--- src/rtl/mfp_srec_ahb_write_engine.sv ---
// Coalesces SREC byte writes into masked words, buffers them, and issues AHB-Lite single writes.
// Optional build macro MFP_SREC_AHB_ERRCNT_EN enables the saturating AHB error counter.
module mfp_srec_ahb_write_engine #(
  parameter int         FIFO_DEPTH = 8,
  parameter logic [3:0] HPROT_VAL  = 4'b0011
) (
  input  logic        HCLK,
  input  logic        HRESETn,
  input  logic        big_endian,
  input  logic        in_progress,
  input  logic [31:0] write_address,
  input  logic [7:0]  write_byte,
  input  logic        write_enable,
  output logic [31:0] HADDR,
  output logic [2:0]  HBURST,
  output logic        HMASTLOCK,
  output logic [3:0]  HPROT,
  output logic [2:0]  HSIZE,
  output logic [1:0]  HTRANS,
  output logic [31:0] HWDATA,
  output logic        HWRITE,
  input  logic        HREADY,
  input  logic        HRESP,
  output logic        busy,
  output logic        overflow,
  output logic [15:0] error_count
);

  localparam int          PW      = $clog2(FIFO_DEPTH);
  localparam logic [PW:0] DEPTH_C = FIFO_DEPTH[PW:0];

  localparam logic [1:0] ST_IDLE = 2'd0;
  localparam logic [1:0] ST_ADDR = 2'd1;
  localparam logic [1:0] ST_DATA = 2'd2;

  typedef struct packed {
    logic        be;
    logic [29:0] addr;
    logic [31:0] data;
    logic [3:0]  mask;
  } entry_t;

  function automatic logic [4:0] lane_shift(input logic [1:0] lane, input logic be);
    lane_shift = be ? {~lane, 3'b000} : {lane, 3'b000};
  endfunction

  function automatic logic [31:0] put_byte(input logic [31:0] data, input logic [7:0] b,
                                           input logic [1:0] lane, input logic be);
    logic [4:0] sh;
    sh = lane_shift(lane, be);
    put_byte = (data & ~(32'h0000_00FF << sh)) | ({24'h0, b} << sh);
  endfunction

  function automatic logic [7:0] get_byte(input logic [31:0] data, input logic [1:0] lane,
                                          input logic be);
    logic [31:0] t;
    t = data >> lane_shift(lane, be);
    get_byte = t[7:0];
  endfunction

  function automatic logic [1:0] low_lane(input logic [3:0] m);
    if (m[0])      low_lane = 2'd0;
    else if (m[1]) low_lane = 2'd1;
    else if (m[2]) low_lane = 2'd2;
    else if (m[3]) low_lane = 2'd3;
    else           low_lane = 2'd0;
  endfunction

  // Coalesce buffer and flush control
  logic [29:0] buf_addr, buf_addr_n;
  logic [31:0] buf_data, buf_data_n;
  logic [3:0]  buf_mask, buf_mask_n;
  logic        buf_valid, buf_valid_n;
  logic        flush_req, flush_req_n, in_prog_d;
  logic        push;
  entry_t      push_e;
  logic [3:0]  in_oh, m_mask;
  logic [31:0] m_data;
  logic        in_fall;

  assign in_fall = in_prog_d & ~in_progress;
  assign in_oh   = 4'b0001 << write_address[1:0];

  always_comb begin
    buf_addr_n  = buf_addr;
    buf_data_n  = buf_data;
    buf_mask_n  = buf_mask;
    buf_valid_n = buf_valid;
    flush_req_n = flush_req | in_fall;
    push        = 1'b0;
    push_e      = '{be: big_endian, addr: buf_addr, data: buf_data, mask: buf_mask};
    m_data      = put_byte(buf_valid ? buf_data : 32'h0, write_byte, write_address[1:0], big_endian);
    m_mask      = (buf_valid ? buf_mask : 4'h0) | in_oh;
    if (write_enable) begin
      if (buf_valid && (buf_addr != write_address[31:2])) begin
        push        = 1'b1;
        buf_addr_n  = write_address[31:2];
        buf_data_n  = put_byte(32'h0, write_byte, write_address[1:0], big_endian);
        buf_mask_n  = in_oh;
        buf_valid_n = 1'b1;
      end else if (m_mask == 4'hF) begin
        push        = 1'b1;
        push_e      = '{be: big_endian, addr: write_address[31:2], data: m_data, mask: m_mask};
        buf_mask_n  = 4'h0;
        buf_valid_n = 1'b0;
      end else begin
        buf_addr_n  = write_address[31:2];
        buf_data_n  = m_data;
        buf_mask_n  = m_mask;
        buf_valid_n = 1'b1;
      end
    end else if (flush_req) begin
      push        = buf_valid;
      buf_mask_n  = 4'h0;
      buf_valid_n = 1'b0;
      flush_req_n = in_fall;
    end
  end

  always_ff @(posedge HCLK) begin
    buf_addr <= buf_addr_n;
    buf_data <= buf_data_n;
  end

  always_ff @(posedge HCLK or negedge HRESETn) begin
    if (!HRESETn) begin
      buf_mask  <= 4'h0;
      buf_valid <= 1'b0;
      flush_req <= 1'b0;
      in_prog_d <= 1'b0;
    end else begin
      buf_mask  <= buf_mask_n;
      buf_valid <= buf_valid_n;
      flush_req <= flush_req_n;
      in_prog_d <= in_progress;
    end
  end

  // Entry FIFO
  entry_t          mem [FIFO_DEPTH];
  logic [PW-1:0]   wr_ptr, rd_ptr;
  logic [PW:0]     count;
  logic            fifo_ne, push_ok, pop;
  entry_t          pop_e;

  assign fifo_ne = (count != '0);
  assign push_ok = push & ((count != DEPTH_C) | pop);
  assign pop_e   = mem[rd_ptr];

  always_ff @(posedge HCLK) begin
    if (push_ok) mem[wr_ptr] <= push_e;
  end

  always_ff @(posedge HCLK or negedge HRESETn) begin
    if (!HRESETn) begin
      wr_ptr   <= '0;
      rd_ptr   <= '0;
      count    <= '0;
      overflow <= 1'b0;
    end else begin
      if (push_ok) wr_ptr <= wr_ptr + 1'b1;
      if (pop)     rd_ptr <= rd_ptr + 1'b1;
      case ({push_ok, pop})
        2'b10:   count <= count + 1'b1;
        2'b01:   count <= count - 1'b1;
        default: count <= count;
      endcase
      if (push && !push_ok) overflow <= 1'b1;
    end
  end

  // AHB master: working entry, lanes are retired only when their data phase completes
  logic [1:0]  state;
  logic        work_be, work_full;
  logic [29:0] work_addr;
  logic [31:0] work_data;
  logic [3:0]  work_mask, rest_mask;
  logic [1:0]  lane_sel;
  logic        more;

  assign lane_sel  = low_lane(work_mask);
  assign rest_mask = work_mask & ~(4'b0001 << lane_sel);
  assign more      = ~work_full & (rest_mask != 4'h0);
  assign pop       = fifo_ne & ((state == ST_IDLE) | ((state == ST_DATA) & HREADY & ~more));

  always_ff @(posedge HCLK or negedge HRESETn) begin
    if (!HRESETn) begin
      state     <= ST_IDLE;
      work_be   <= 1'b0;
      work_full <= 1'b0;
      work_addr <= 30'h0;
      work_data <= 32'h0;
      work_mask <= 4'h0;
    end else begin
      case (state)
        ST_IDLE: if (pop) state <= ST_ADDR;
        ST_ADDR: if (HREADY) state <= ST_DATA;
        ST_DATA: if (HREADY) begin
          if (more) begin
            state     <= ST_ADDR;
            work_mask <= rest_mask;
          end else if (pop) begin
            state <= ST_ADDR;
          end else begin
            state <= ST_IDLE;
          end
        end
        default: state <= ST_IDLE;
      endcase
      if (pop) begin
        work_be   <= pop_e.be;
        work_full <= (pop_e.mask == 4'hF);
        work_addr <= pop_e.addr;
        work_data <= pop_e.data;
        work_mask <= pop_e.mask;
      end
    end
  end

  assign HTRANS    = (state == ST_ADDR) ? 2'b10 : 2'b00;
  assign HWRITE    = (state == ST_ADDR);
  assign HSIZE     = work_full ? 3'b010 : 3'b000;
  assign HADDR     = {work_addr, work_full ? 2'b00 : lane_sel};
  assign HWDATA    = work_full ? work_data : {4{get_byte(work_data, lane_sel, work_be)}};
  assign HBURST    = 3'b000;
  assign HMASTLOCK = 1'b0;
  assign HPROT     = HPROT_VAL;
  assign busy      = in_progress | flush_req | buf_valid | fifo_ne | (state != ST_IDLE);

`ifdef MFP_SREC_AHB_ERRCNT_EN
  logic [15:0] err_cnt;
  always_ff @(posedge HCLK or negedge HRESETn) begin
    if (!HRESETn) err_cnt <= 16'h0;
    else if ((state == ST_DATA) && HREADY && HRESP && (err_cnt != 16'hFFFF))
      err_cnt <= err_cnt + 16'h1;
  end
  assign error_count = err_cnt;
`else
  logic unused_hresp;
  assign unused_hresp = HRESP;
  assign error_count  = 16'h0;
`endif

endmodule

--- config.mk ---
export PLATFORM = asap7
export DESIGN_NAME = mfp_srec_ahb_write_engine
export DESIGN_NICKNAME = d
export VERILOG_FILES = /design/src/rtl/mfp_srec_ahb_write_engine.sv
export SDC_FILE = /design/constraint.sdc
export NUM_CORES = 1
export LEC_CHECK = 0
export BUFFER_PORTS_ARGS = -buffer_cell BUFx2_ASAP7_75t_R
export CORE_UTILIZATION = 40
export CORNER = WC
export CTS_CLUSTER_SIZE = 10
export DETAILED_ROUTE_END_ITERATION = 7
export MAX_ROUTING_LAYER = M5
export PLACE_DENSITY = 0.68
export SLEW_MARGIN = 20
export SYNTH_ARGS = -nofsm -noshare
export SYNTH_HDL_FRONTEND = slang
export SYNTH_SLANG_ARGS = --single-unit
--- constraint.sdc ---
# times in ps, capacitances in fF
create_clock -name HCLK -period 860 [get_ports HCLK]
set_input_delay 258 -clock HCLK [delete_from_list [all_inputs] [get_ports HCLK]]
set_output_delay 258 -clock HCLK [all_outputs]
set_load 0.5 [all_outputs]
==> results.md, run 1 <==
- M2 WL: 4450 microns
- Min setup slack post-route: -6.89 ps
- Type of origin of the critical path: flop
- DRC viols: 0
- Max incr delay on CP: between 100 and 150 ps
- Critical path cell sequence: AND2x2 -> OR3x2 -> BUFx6f -> AND3x1 -> AO21x1 -> OR2x2 -> AO21x2 -> OAI21x1 -> BUFx3
- Mapped Cells: 3715
- Number of antenna diodes: 0
- Area delta synth->final: 6.20%
- Max Slew Vio Count: 0
- Clk sink count: ~690
- Critical Path AT: around 600 ps
- CP bufs+invs: 2
- Worst min-delay path class: reg -> reg
- Post-synth ARST share: about 13%
- Sequential-to-total area share from yosys stat: 42.6%
- Final Hold Viols: 0
- First-pass GRT wire length: 15700 microns
- Post-layout nets: around 3800
- GPL Wtd Cong: 0.613
- Final cell count without fillers: between 4000 and 5000
- Top cell type's share of synthesized area: 35.8%
- Worst-Skew Late Latency: between 100 and 150 ps
- Total number of yosys warnings: 1
- Crit share post-route: 101%
- CTS root buffer: BUFx8
- Cell Pwr Density: 8390 nW/um^2
- Wire length on M3: 4780 microns
- Clk buf depth: 3
- WHS: 75.1 ps
- Final setup violation count: 32
- Synth top area cells: DFFHQNx1 36%, NAND2x1 10%, OA21x2 8.3%
- Most common cell in the netlist: DFFHQNx1
- CTS tree: built
- Synth cell types: 43
- # IOs: 143
- Crit. End Element: output pin
- Vias/cell: slightly below 8
- Slew @ Worst Pin: between 300 and 400 ps
- Row count: 128
- Synth cell count leaders: 598 x DFFHQNx1, 584 x NAND2x1, 395 x OA21x2, 338 x INVx1, 266 x OA211x2
- Uppermost routed layer: M5
- Core footprint: 1200 sq um
- Buffers added on ports: 114
- First-iteration detailed-routing DRC count: 743
- Placed instance count: approximately 4000
- Share of cells above drive strength 1: 34.5%
- Die Area: 1360 sq um
- Relative slew slack: slightly above 6%
- Largest net degree at the start of global routing: 85
- Clock skew: ~16 ps
- Grt total ovfl: 0
- Finished Cell Area: 517 sq um
- Total track usage: a little under an eighth
- Largest delay contributor family on the critical path: simple AND/OR/NAND/NOR gates
- CP Max Fanout: 8
- M4 wire length: 1010 microns
- Status: finished, violations left
- WS Path Type: reg -> out
- Tmin final: 867 ps
- Slowest CP cell: DFFASRHQNx1
- Number of synthesized register bits: 686
- Via count: 32100
- Failing checks: negative setup slack
- Starting Density: 40.5%
- H-tree Lvls: 3
- Antenna Nets Post-Route: 0
- Number of CTS-inserted buffers: 78
- DR pass1 iterations: 5
- Total Routed Length: 10500 microns
- Unrepaired setup endpoints after global routing: true
- Die height: 36.9 microns
- Synthesized area per cell: around 0.13 sq um
- Post-DP HPWL: 6640 microns
- Worst endpoint required time: roughly 600 ps
- Average wire per standard cell: roughly 2.6 microns
- FMAX: approximately 1.2 GHz
- Post-Syn Area: 487 sq um
- Chip Width: 36.9 microns
- Clk pin slew, worst setup/hold paths: about 17 ps
- Cell Area, Placed: 489 sq um
- Post-synth top flop: DFFHQNx1
- Maximum vdd drop: 0.00307 V
- Leakage: 5740 nW
- Number of global-route vias before repair: 28000
- Leading area contributor after synthesis: DFFHQNx1
- Maxcap violations: 0
timing repair:
action	4_1_cts	5_1_grt
setup buffers	3	0
hold buffers	0	0
resized for setup	49	0
pin swaps	10	7
setup endpoints to repair	32	32
gates cloned	2	0
metal layers:
layer,vias to the layer above,global-route usage [%]
M1,12200,-
M2,18000,23.1
M3,1640,17.5
M4,207,2.25
M5,0,1.82
M6,0,-
M7,-,-
cell families after synthesis:
group	synth area share (%)
compound gates	27.3
xor+xnor	1.63
fa+ha+maj	0.0688
buf+inv	9.19
flops	42.6
other cells	0.0180
simple gates	19.1
report_power, final:
| part | switching (W) | total (W) | internal (W) |
|---|---|---|---|
| Combinational | 0.000850 | 0.00189 | 0.00104 |
| Clock | 0.000300 | 0.000804 | 0.000503 |
| Sequential | 0.000245 | 0.00164 | 0.00140 |
stage by stage:
step | utilization, % | TNS [ps] | setup slack [ps] | power [W]
finish | 43.0 | -84.3 | -6.89 | 0.00434
global route | 43.0 | -718 | -28.1 | 0.00450
CTS | 43.0 | -309 | -15.1 | 0.00435
detailed placement | 40.6 | 0 | 41.8 | 0.00352
global placement | 40.6 | 0 | 43.6 | 0.00351
floorplan | - | 0 | 82.8 | 0.00326
flip-flops by register name, indices dropped and copies added (netlist names), 2 cells and up:
signal and count:
mem 536, buf_data 32, work_data 32, buf_addr 30, work_addr 30, buf_mask 4, count 4, work_mask 4
rd_ptr 3, wr_ptr 3, state 2
layout make-up:
cell class | count | area (sq um)
fill | 5822 | 686
multi-input combinational | 2323 | 235
sequential | 686 | 208
clock buffer | 107 | 26.7
timing repair buffer | 209 | 17.9
inverter | 338 | 14.9
tap | 321 | 9.36
tie | 115 | 5.03
clock inverter | 3 | 0.904
placed cells by master, fill, tap and decap left out, drive strengths merged, types with 2 or more instances in the layout:
master	n
OR5	2
XNOR2	36
BUF	316
CKINVDC	2
OA211	266
OA21	395
INV	339
AND4	6
OAI22	2
AND2	160
AOI21	146
OR3	93
AO211	8
NAND3	2
NAND2	588
TIEHI	90
AND3	35
OAI21	114
DFFHQN	598
NOR2	49
AO22	21
TIELO	25
AO221	14
XOR2	12
OR4	22
OA31	2
OR2	94
NOR3	3
AO32	41
AO21	200
AOI211	7
DFFASRHQN	88
path summary, 6_finish.rpt:
| check | startpoint | end | slack, ps | cells past startpoint |
|---|---|---|---|---|
| setup / recovery | work_mask[2] | HWDATA[31] | -7 | 9 |
| hold / removal | mem[6][60] | mem[6][60] | 75 | 1 |
| setup reg to reg | buf_addr[29] | mem[5][8] | 159 | 8 |
| hold reg to reg | mem[6][60] | mem[6][60] | 75 | 1 |
| max in group asynchronous | HRESETn | work_data[17] | 548 | 2 |
| min in group asynchronous | HRESETn | work_addr[23] | 137 | 1 |
Power figures use the tool's default switching activity.
==> run 2, diff against run 1 <==
PLACE_DENSITY = 0.7   (was 0.68)
REMOVE_ABC_BUFFERS = 1   (was default)
clock period = 800 ps   (was 860 ps; I/O delays follow)
==> results.md, run 2 (same netlist as run 1, synthesis figures left out) <==
- Relative slew slack: 23.8% (+18 points)
- Commonest non-fill, non-tap cell in the layout: DFFHQNx1
- Final Hold Viols: 0 (unchanged)
- CTS root buffer: BUFx8
- Critical Path AT: 608 ps (about the same)
- Clock skew: 13.8 ps (-1.74 ps)
- Row count: 128 (unchanged)
- Worst-Skew Late Latency: 144 ps (-3 ps)
- Register share of total power: 37.6% (-0.3 points)
- Unrepaired setup endpoints after global routing: true
- Grt total ovfl: 0 (unchanged)
- Clk buf depth: 3 (unchanged)
- Switch share: 32.2% (+0.052 points)
- Buffers added on ports: 114 (unchanged)
- DRC viols: 0 (unchanged)
- First-iteration detailed-routing DRC count: 688 (-7.4%)
- FMAX: approximately 1.2 GHz
- Most frequent cells in the layout: 598 x DFFHQNx1, 583 x NAND2x1, 395 x OA21x2, 335 x INVx1, 266 x OA211x2
- Combinational Power Share: 44.0% (+0.4 points)
- Maximum vdd drop: 0.00410 V (+33%)
- Internal power: 0.00317 W (+7.9%)
- Starting Density: 40.5% (unchanged)
- Die Area: 1360 sq um (unchanged)
- Total track usage: 12.0% (+0.090 points)
- First-pass GRT wire length: 15900 microns (+1.2%)
- Type of origin of the critical path: flop
- Number of CTS-inserted buffers: 78 (unchanged)
- CP Max Fanout: 7 (-1)
- Clk sink count: 686 (unchanged)
- Max Slew Vio Count: 0 (unchanged)
- Number of global-route vias before repair: 28500 (+1.7%)
- Final setup TNS: -1188 ps (-1104 ps)
- M3 usage: 19.0% (+1.5 points)
- Maxcap violations: 0 (unchanged)
- Via count: 32200 (+0.41%)
- Worst endpoint required time: 560 ps (-42 ps)
- Cell Pwr Density: 8990 nW/um^2 (+7.1%)
- Largest register by flop count: mem
- Post-layout nets: 3828 (+0.76%)
- Antenna Nets Post-Route: 0 (unchanged)
- H-tree Lvls: 3 (unchanged)
- CTS tree: built
- Sw Pwr: 0.00151 W (+8.2%)
- DR pass1 iterations: 4 (-1)
- Crit share post-route: 106%
- Top flop regs: mem x536, buf_data x32, work_data x32
- Min setup slack post-route: -48.2 ps (-41.3 ps)
- Grt M4 use: 2.05% (-0.21 points)
- WS Path Type: reg -> out
- Crit. End Element: output pin
- Status: finished, violations left
- Placed instance count: 4012 (+0.63%)
- Final core utilization: 43.3% (+0.35 points)
- Chip Width: 36.9 microns (unchanged)
- Final cell count without fillers: 4136 (+0.83%)
- Vias/cell: 7.78 (-0.41%)
- Hold-fix buffers, CTS: 0 (unchanged)
- Setup WS pre-CTS: 5.84 ps (-35.9 ps)
- Worst min-delay path class: reg -> reg
- Failing checks: negative setup slack
- Average wire per standard cell: 2.57 microns (+0.33%)
- Grt M2 use: 22.0% (-1.1 points)
- GPL Wtd Cong: 0.593 (-3.2%)
- Final setup violation count: 32 (unchanged)
- Max reg flops: 536 (unchanged)
- Die height: 36.9 microns (unchanged)
- Clk pin slew, worst setup/hold paths: 17 ps (about the same)
- Area delta synth->final: 7.05%
- # IOs: 143 (unchanged)
- Largest net degree at the start of global routing: 89 (+4.7%)
- Tmin final: between 800 and 900 ps
- Filler Cell Count: 5902 (+1.4%)
- Share of cells above drive strength 1: 35.1% (+0.61 points)
- GRT busiest layer: M2
- Core footprint: 1200 sq um (unchanged)
- Number of antenna diodes: 0 (unchanged)
- Total Routed Length: 10600 microns (+1.2%)
- Slew @ Worst Pin: 244 ps (-56.2 ps)
- Leakage: 5860 nW (+2.2%)
- Post-DP HPWL: 6700 microns (+0.82%)
- Clock power share: 18.4% (about the same)
run 2: changes by cell type in the layout (fill, tap and decap cells not counted), sizes merged:
| cell | previous run | this run |
|---|---|---|
| CKINVDC | 2 | 1 |
| BUF | 316 | 349 |
| NAND2 | 588 | 587 |
| INV | 339 | 342 |
run 2: stage by stage:
| step | area, sq um | hold slack, ps | total power [W] |
|---|---|---|---|
| global route | 522 | 78.0 | 0.00485 |
| finish | 522 | 75.4 | 0.00469 |
| CTS | 520 | 76.0 | 0.00469 |
| detailed placement | 492 | 75.9 | 0.00381 |
| global placement | 492 | 75.2 | 0.00379 |
| floorplan | 462 | 73.6 | 0.00337 |
run 2: power groups by stage:
stage                     clock network, W  registers (W)  logic (W)
final                             0.000860        0.00176    0.00206
after global routing              0.000895        0.00179    0.00217
after CTS                         0.000865        0.00176    0.00206
after detailed placement                 0        0.00178    0.00202
after global placement                   0        0.00178    0.00201
after floorplan                          0        0.00181    0.00156
run 2: worst paths after layout:
path / startpoint / endpoint / slack, ps / cells past startpoint
hold / removal: mem[6][52] / mem[6][52] / 75 / 1
max in group asynchronous: HRESETn / work_addr[19] / 505 / 2
min in group asynchronous: HRESETn / work_addr[20] / 117 / 1
hold reg to reg: mem[6][52] / mem[6][52] / 75 / 1
setup reg to reg: buf_addr[21] / buf_mask[3] / 103 / 8
setup / recovery: work_mask[2] / HWDATA[7] / -48 / 10
run 2: repair_timing:
action / CTS / global route
setup buffers: 3 / 4
gates cloned: 0 / 1
endpoints found under the setup margin: 32 / 32
gates resized for setup: 45 / 9
hold endpoints to repair: 0 / 0
pin swaps: 0 / 6
run 2: final cells by class:
type	count	area [sq um]	area share, %
multi-input cells	2322	235	45.0
flip-flops and latches	686	208	39.8
clock buffers	110	26.5	5.09
inverters	338	14.9	2.86
clock inverters	5	0.889	0.171
tie cells	115	5.03	0.964
well taps	321	9.36	1.79
repair buffers	239	22.3	4.28
run 2: per-layer routing:
layer | wire [microns] | up-vias
M2 | 4240 | 18200
M3 | 5170 | 1516
M7 | 0 | -
M1 | - | 12300
M4 | 986 | 230
M5 | 222 | 0
M6 | 0 | 0
run 2: critical path, stage by stage, from the launching register on:
cell         delay, ps
DFFASRHQNx1         94
AND2x2              45
OR3x2               65
BUFx6f              34
BUFx12f             27
AND3x1              26
AO21x1              32
OR2x2               34
AO21x2              51
OAI21x1             18
BUFx3               35
==> run 3, diff against run 2 <==
CORE_UTILIZATION = 50   (was 40)
GPL_TIMING_DRIVEN = 0   (was default)
PLACE_DENSITY = 0.76   (was 0.7)
==> results.md, run 3 (same netlist as run 1, synthesis figures left out) <==
- Worst min-delay path class: reg -> reg
- Buffers added on ports: 114 (unchanged)
- Cell Pwr Density: 8940 nW/um^2 (-0.51%)
- Most frequent cells in the layout: 586 x DFFHQNx1, 582 x NAND2x1, 395 x OA21x2, 334 x INVx1, 266 x OA211x2
- GPL Wtd Cong: 0.585 (-1.3%)
- Tmin final: 845 ps (-2.68 ps)
- Largest register by flop count: mem
- CTS root buffer: BUFx8
- WS Path Type: reg -> out
- # IOs: 143 (unchanged)
- CTS tree: built
- RR Startpoint: work_mask[3]
- Row count: 115 (-10%)
- Die height: 33.2 microns (-10%)
- Final setup TNS: -1289 ps (-101 ps)
- DR pass1 iterations: 4 (unchanged)
- Commonest non-fill, non-tap cell in the layout: DFFHQNx1
- Largest net degree at the start of global routing: 37 (-58%)
- Crit share post-route: 106% (-0.33 points)
- Post-DP HPWL: 7500 microns (+12%)
- Max reg flops: 536 (unchanged)
- Relative slew slack: 23.5% (-0.26 points)
- Cell Area, Placed: 515 sq um (+4.6%)
- Clk buf depth: 3 (unchanged)
- Finished Cell Area: 546 sq um (+4.8%)
- Maximum vdd drop: 0.00300 V (-27%)
- Min setup slack post-route: -45.5 ps (+2.68 ps)
- Vias/cell: 7.79 (about the same)
- Final Hold Viols: 0 (unchanged)
- Reg2Reg Depth: 15 (+7)
- Starting Density: 50.4% (+9.9 points)
- CP Max Fanout: 8 (+1)
- Total Routed Length: 10500 microns (-0.98%)
- Slowest CP cell: DFFASRHQNx1
- Placed instance count: 4119 (+2.7%)
- HP Start: in_prog_d
- Die Area: 1100 sq um (-19%)
- Post-layout nets: 3986 (+4.1%)
- Number of antenna diodes: 0 (unchanged)
- Flop2flop setup slack: 20 ps (-82 ps)
- Share of cells above drive strength 1: 38.2% (+3.1 points)
- Maxcap violations: 0 (unchanged)
- Average wire per standard cell: 2.46 microns (-4.0%)
- CP bufs+invs: 2 (-1)
- Leakage: 6490 nW (+11%)
- Chip Width: 33.2 microns (-10%)
- Final setup violation count: 32 (unchanged)
- Number of global-route vias before repair: 29100 (+2.2%)
- Final cell count without fillers: 4267 (+3.2%)
- First-pass GRT wire length: 15900 microns (+0.28%)
- Clock skew: 15.6 ps (+1.80 ps)
- R2r endpoint: mem[1][42]
- Max incr delay on CP: 104 ps (+11 ps)
- Critical path cell sequence: AND2x4 -> OR3x2 -> BUFx6f -> AND3x1 -> AO21x1 -> OR2x2 -> AO21x2 -> OAI21x1 -> BUFx3
- H-tree Lvls: 3 (unchanged)
- Critical Path AT: 605 ps (-3 ps)
- First-iteration detailed-routing DRC count: 757 (+10%)
- Unrepaired setup endpoints after global routing: true
- Slew @ Worst Pin: 245 ps (+0.823 ps)
- Antenna Nets Post-Route: 0 (unchanged)
- Total track usage: 14.5% (+2.6 points)
- Number of CTS-inserted buffers: 78 (unchanged)
- Clk pin slew, worst setup/hold paths: 17 ps (about the same)
- FMAX: 1.18 GHz (+0.32%)
- Top flop regs: mem x536, buf_data x32, work_data x32
- Clk sink count: 686 (unchanged)
- DRC viols: 0 (unchanged)
- Grt total ovfl: 0 (unchanged)
- WHS: 75.3 ps (-0.0796 ps)
- Worst-Skew Late Latency: 145 ps (about the same)
- Crit. End Element: output pin
- Worst endpoint required time: 560 ps (about the same)
- Largest delay contributor family on the critical path: simple AND/OR/NAND/NOR gates
- Via count: 33200 (+3.2%)
- Status: finished, violations left
- Area delta synth->final: 12.2%
- Type of origin of the critical path: flop
- Failing checks: negative setup slack
- WHS Endpoint: flush_req
- Core footprint: 967 sq um (-20%)
- Hold path depth: 1 (unchanged)
- Max Slew Vio Count: 0 (unchanged)
==> run 3: cell types whose count changed in the layout (fill, tap and decap cells not counted), sizes merged <==
cell  before  now
INV      342  341
BUF      349  514
==> run 3: repair_timing <==
| action | in CTS | in global routing |
|---|---|---|
| pin swaps | 13 | 5 |
| resized for setup | 58 | 6 |
| endpoints found under the setup margin | 83 | 44 |
| setup buffers | 12 | 15 |
| hold buffers | 0 | 0 |
==> run 3: metal layers <==
metal / GRT usage, % / wire, microns / vias to the layer above
M6: - / 0 / 0
M3: 23.1 / 5190 / 1945
M5: 2.16 / 261 / 0
M2: 26.8 / 3950 / 18400
M7: - / 0 / -
M4: 2.30 / 1110 / 241
M1: - / - / 12600
==> run 3: worst max path at each step <==
stage	from	endpoint	slack, ps	cells after the start
finish	work_mask[2]	HWDATA[20]	-45	9
detailed placement	write_address[4]	mem[3][37]	-157	14
global route	work_mask[2]	HWDATA[28]	-59	9
global placement	rd_ptr[0]	work_full	-3495	6
CTS	work_mask[2]	HWDATA[28]	-45	9
floorplan	rd_ptr[0]	work_full	-2447	6
==> run 3: where the power goes <==
group          total [W]  switching, W  internal (W)
combinational    0.00224      0.000953       0.00128
sequential       0.00177      0.000269       0.00150
clock           0.000877      0.000324      0.000553
total            0.00489       0.00155       0.00333
==> run 3: metrics by stage <==
step	setup slack, ps	power, W	util (%)
final	-45.5	0.00489	56.5
after global routing	-59.4	0.00504	56.5
after CTS	-44.6	0.00488	56.4
after detailed placement	-157	0.00397	53.2
after global placement	-3495	0.00358	49.5
after floorplan	-2447	0.00337	-
==> run 3: area by class of cell <==
class / count / area, sq um
Clock buffer: 117 / 27.5
Clock inverter: 4 / 0.744
Fill cell: 4612 / 421
Inverter: 338 / 14.9
Multi-Input combinational cell: 2322 / 235
Sequential cell: 686 / 208
Tap cell: 288 / 8.40
Tie cell: 115 / 5.03
Timing Repair Buffer: 397 / 46.8
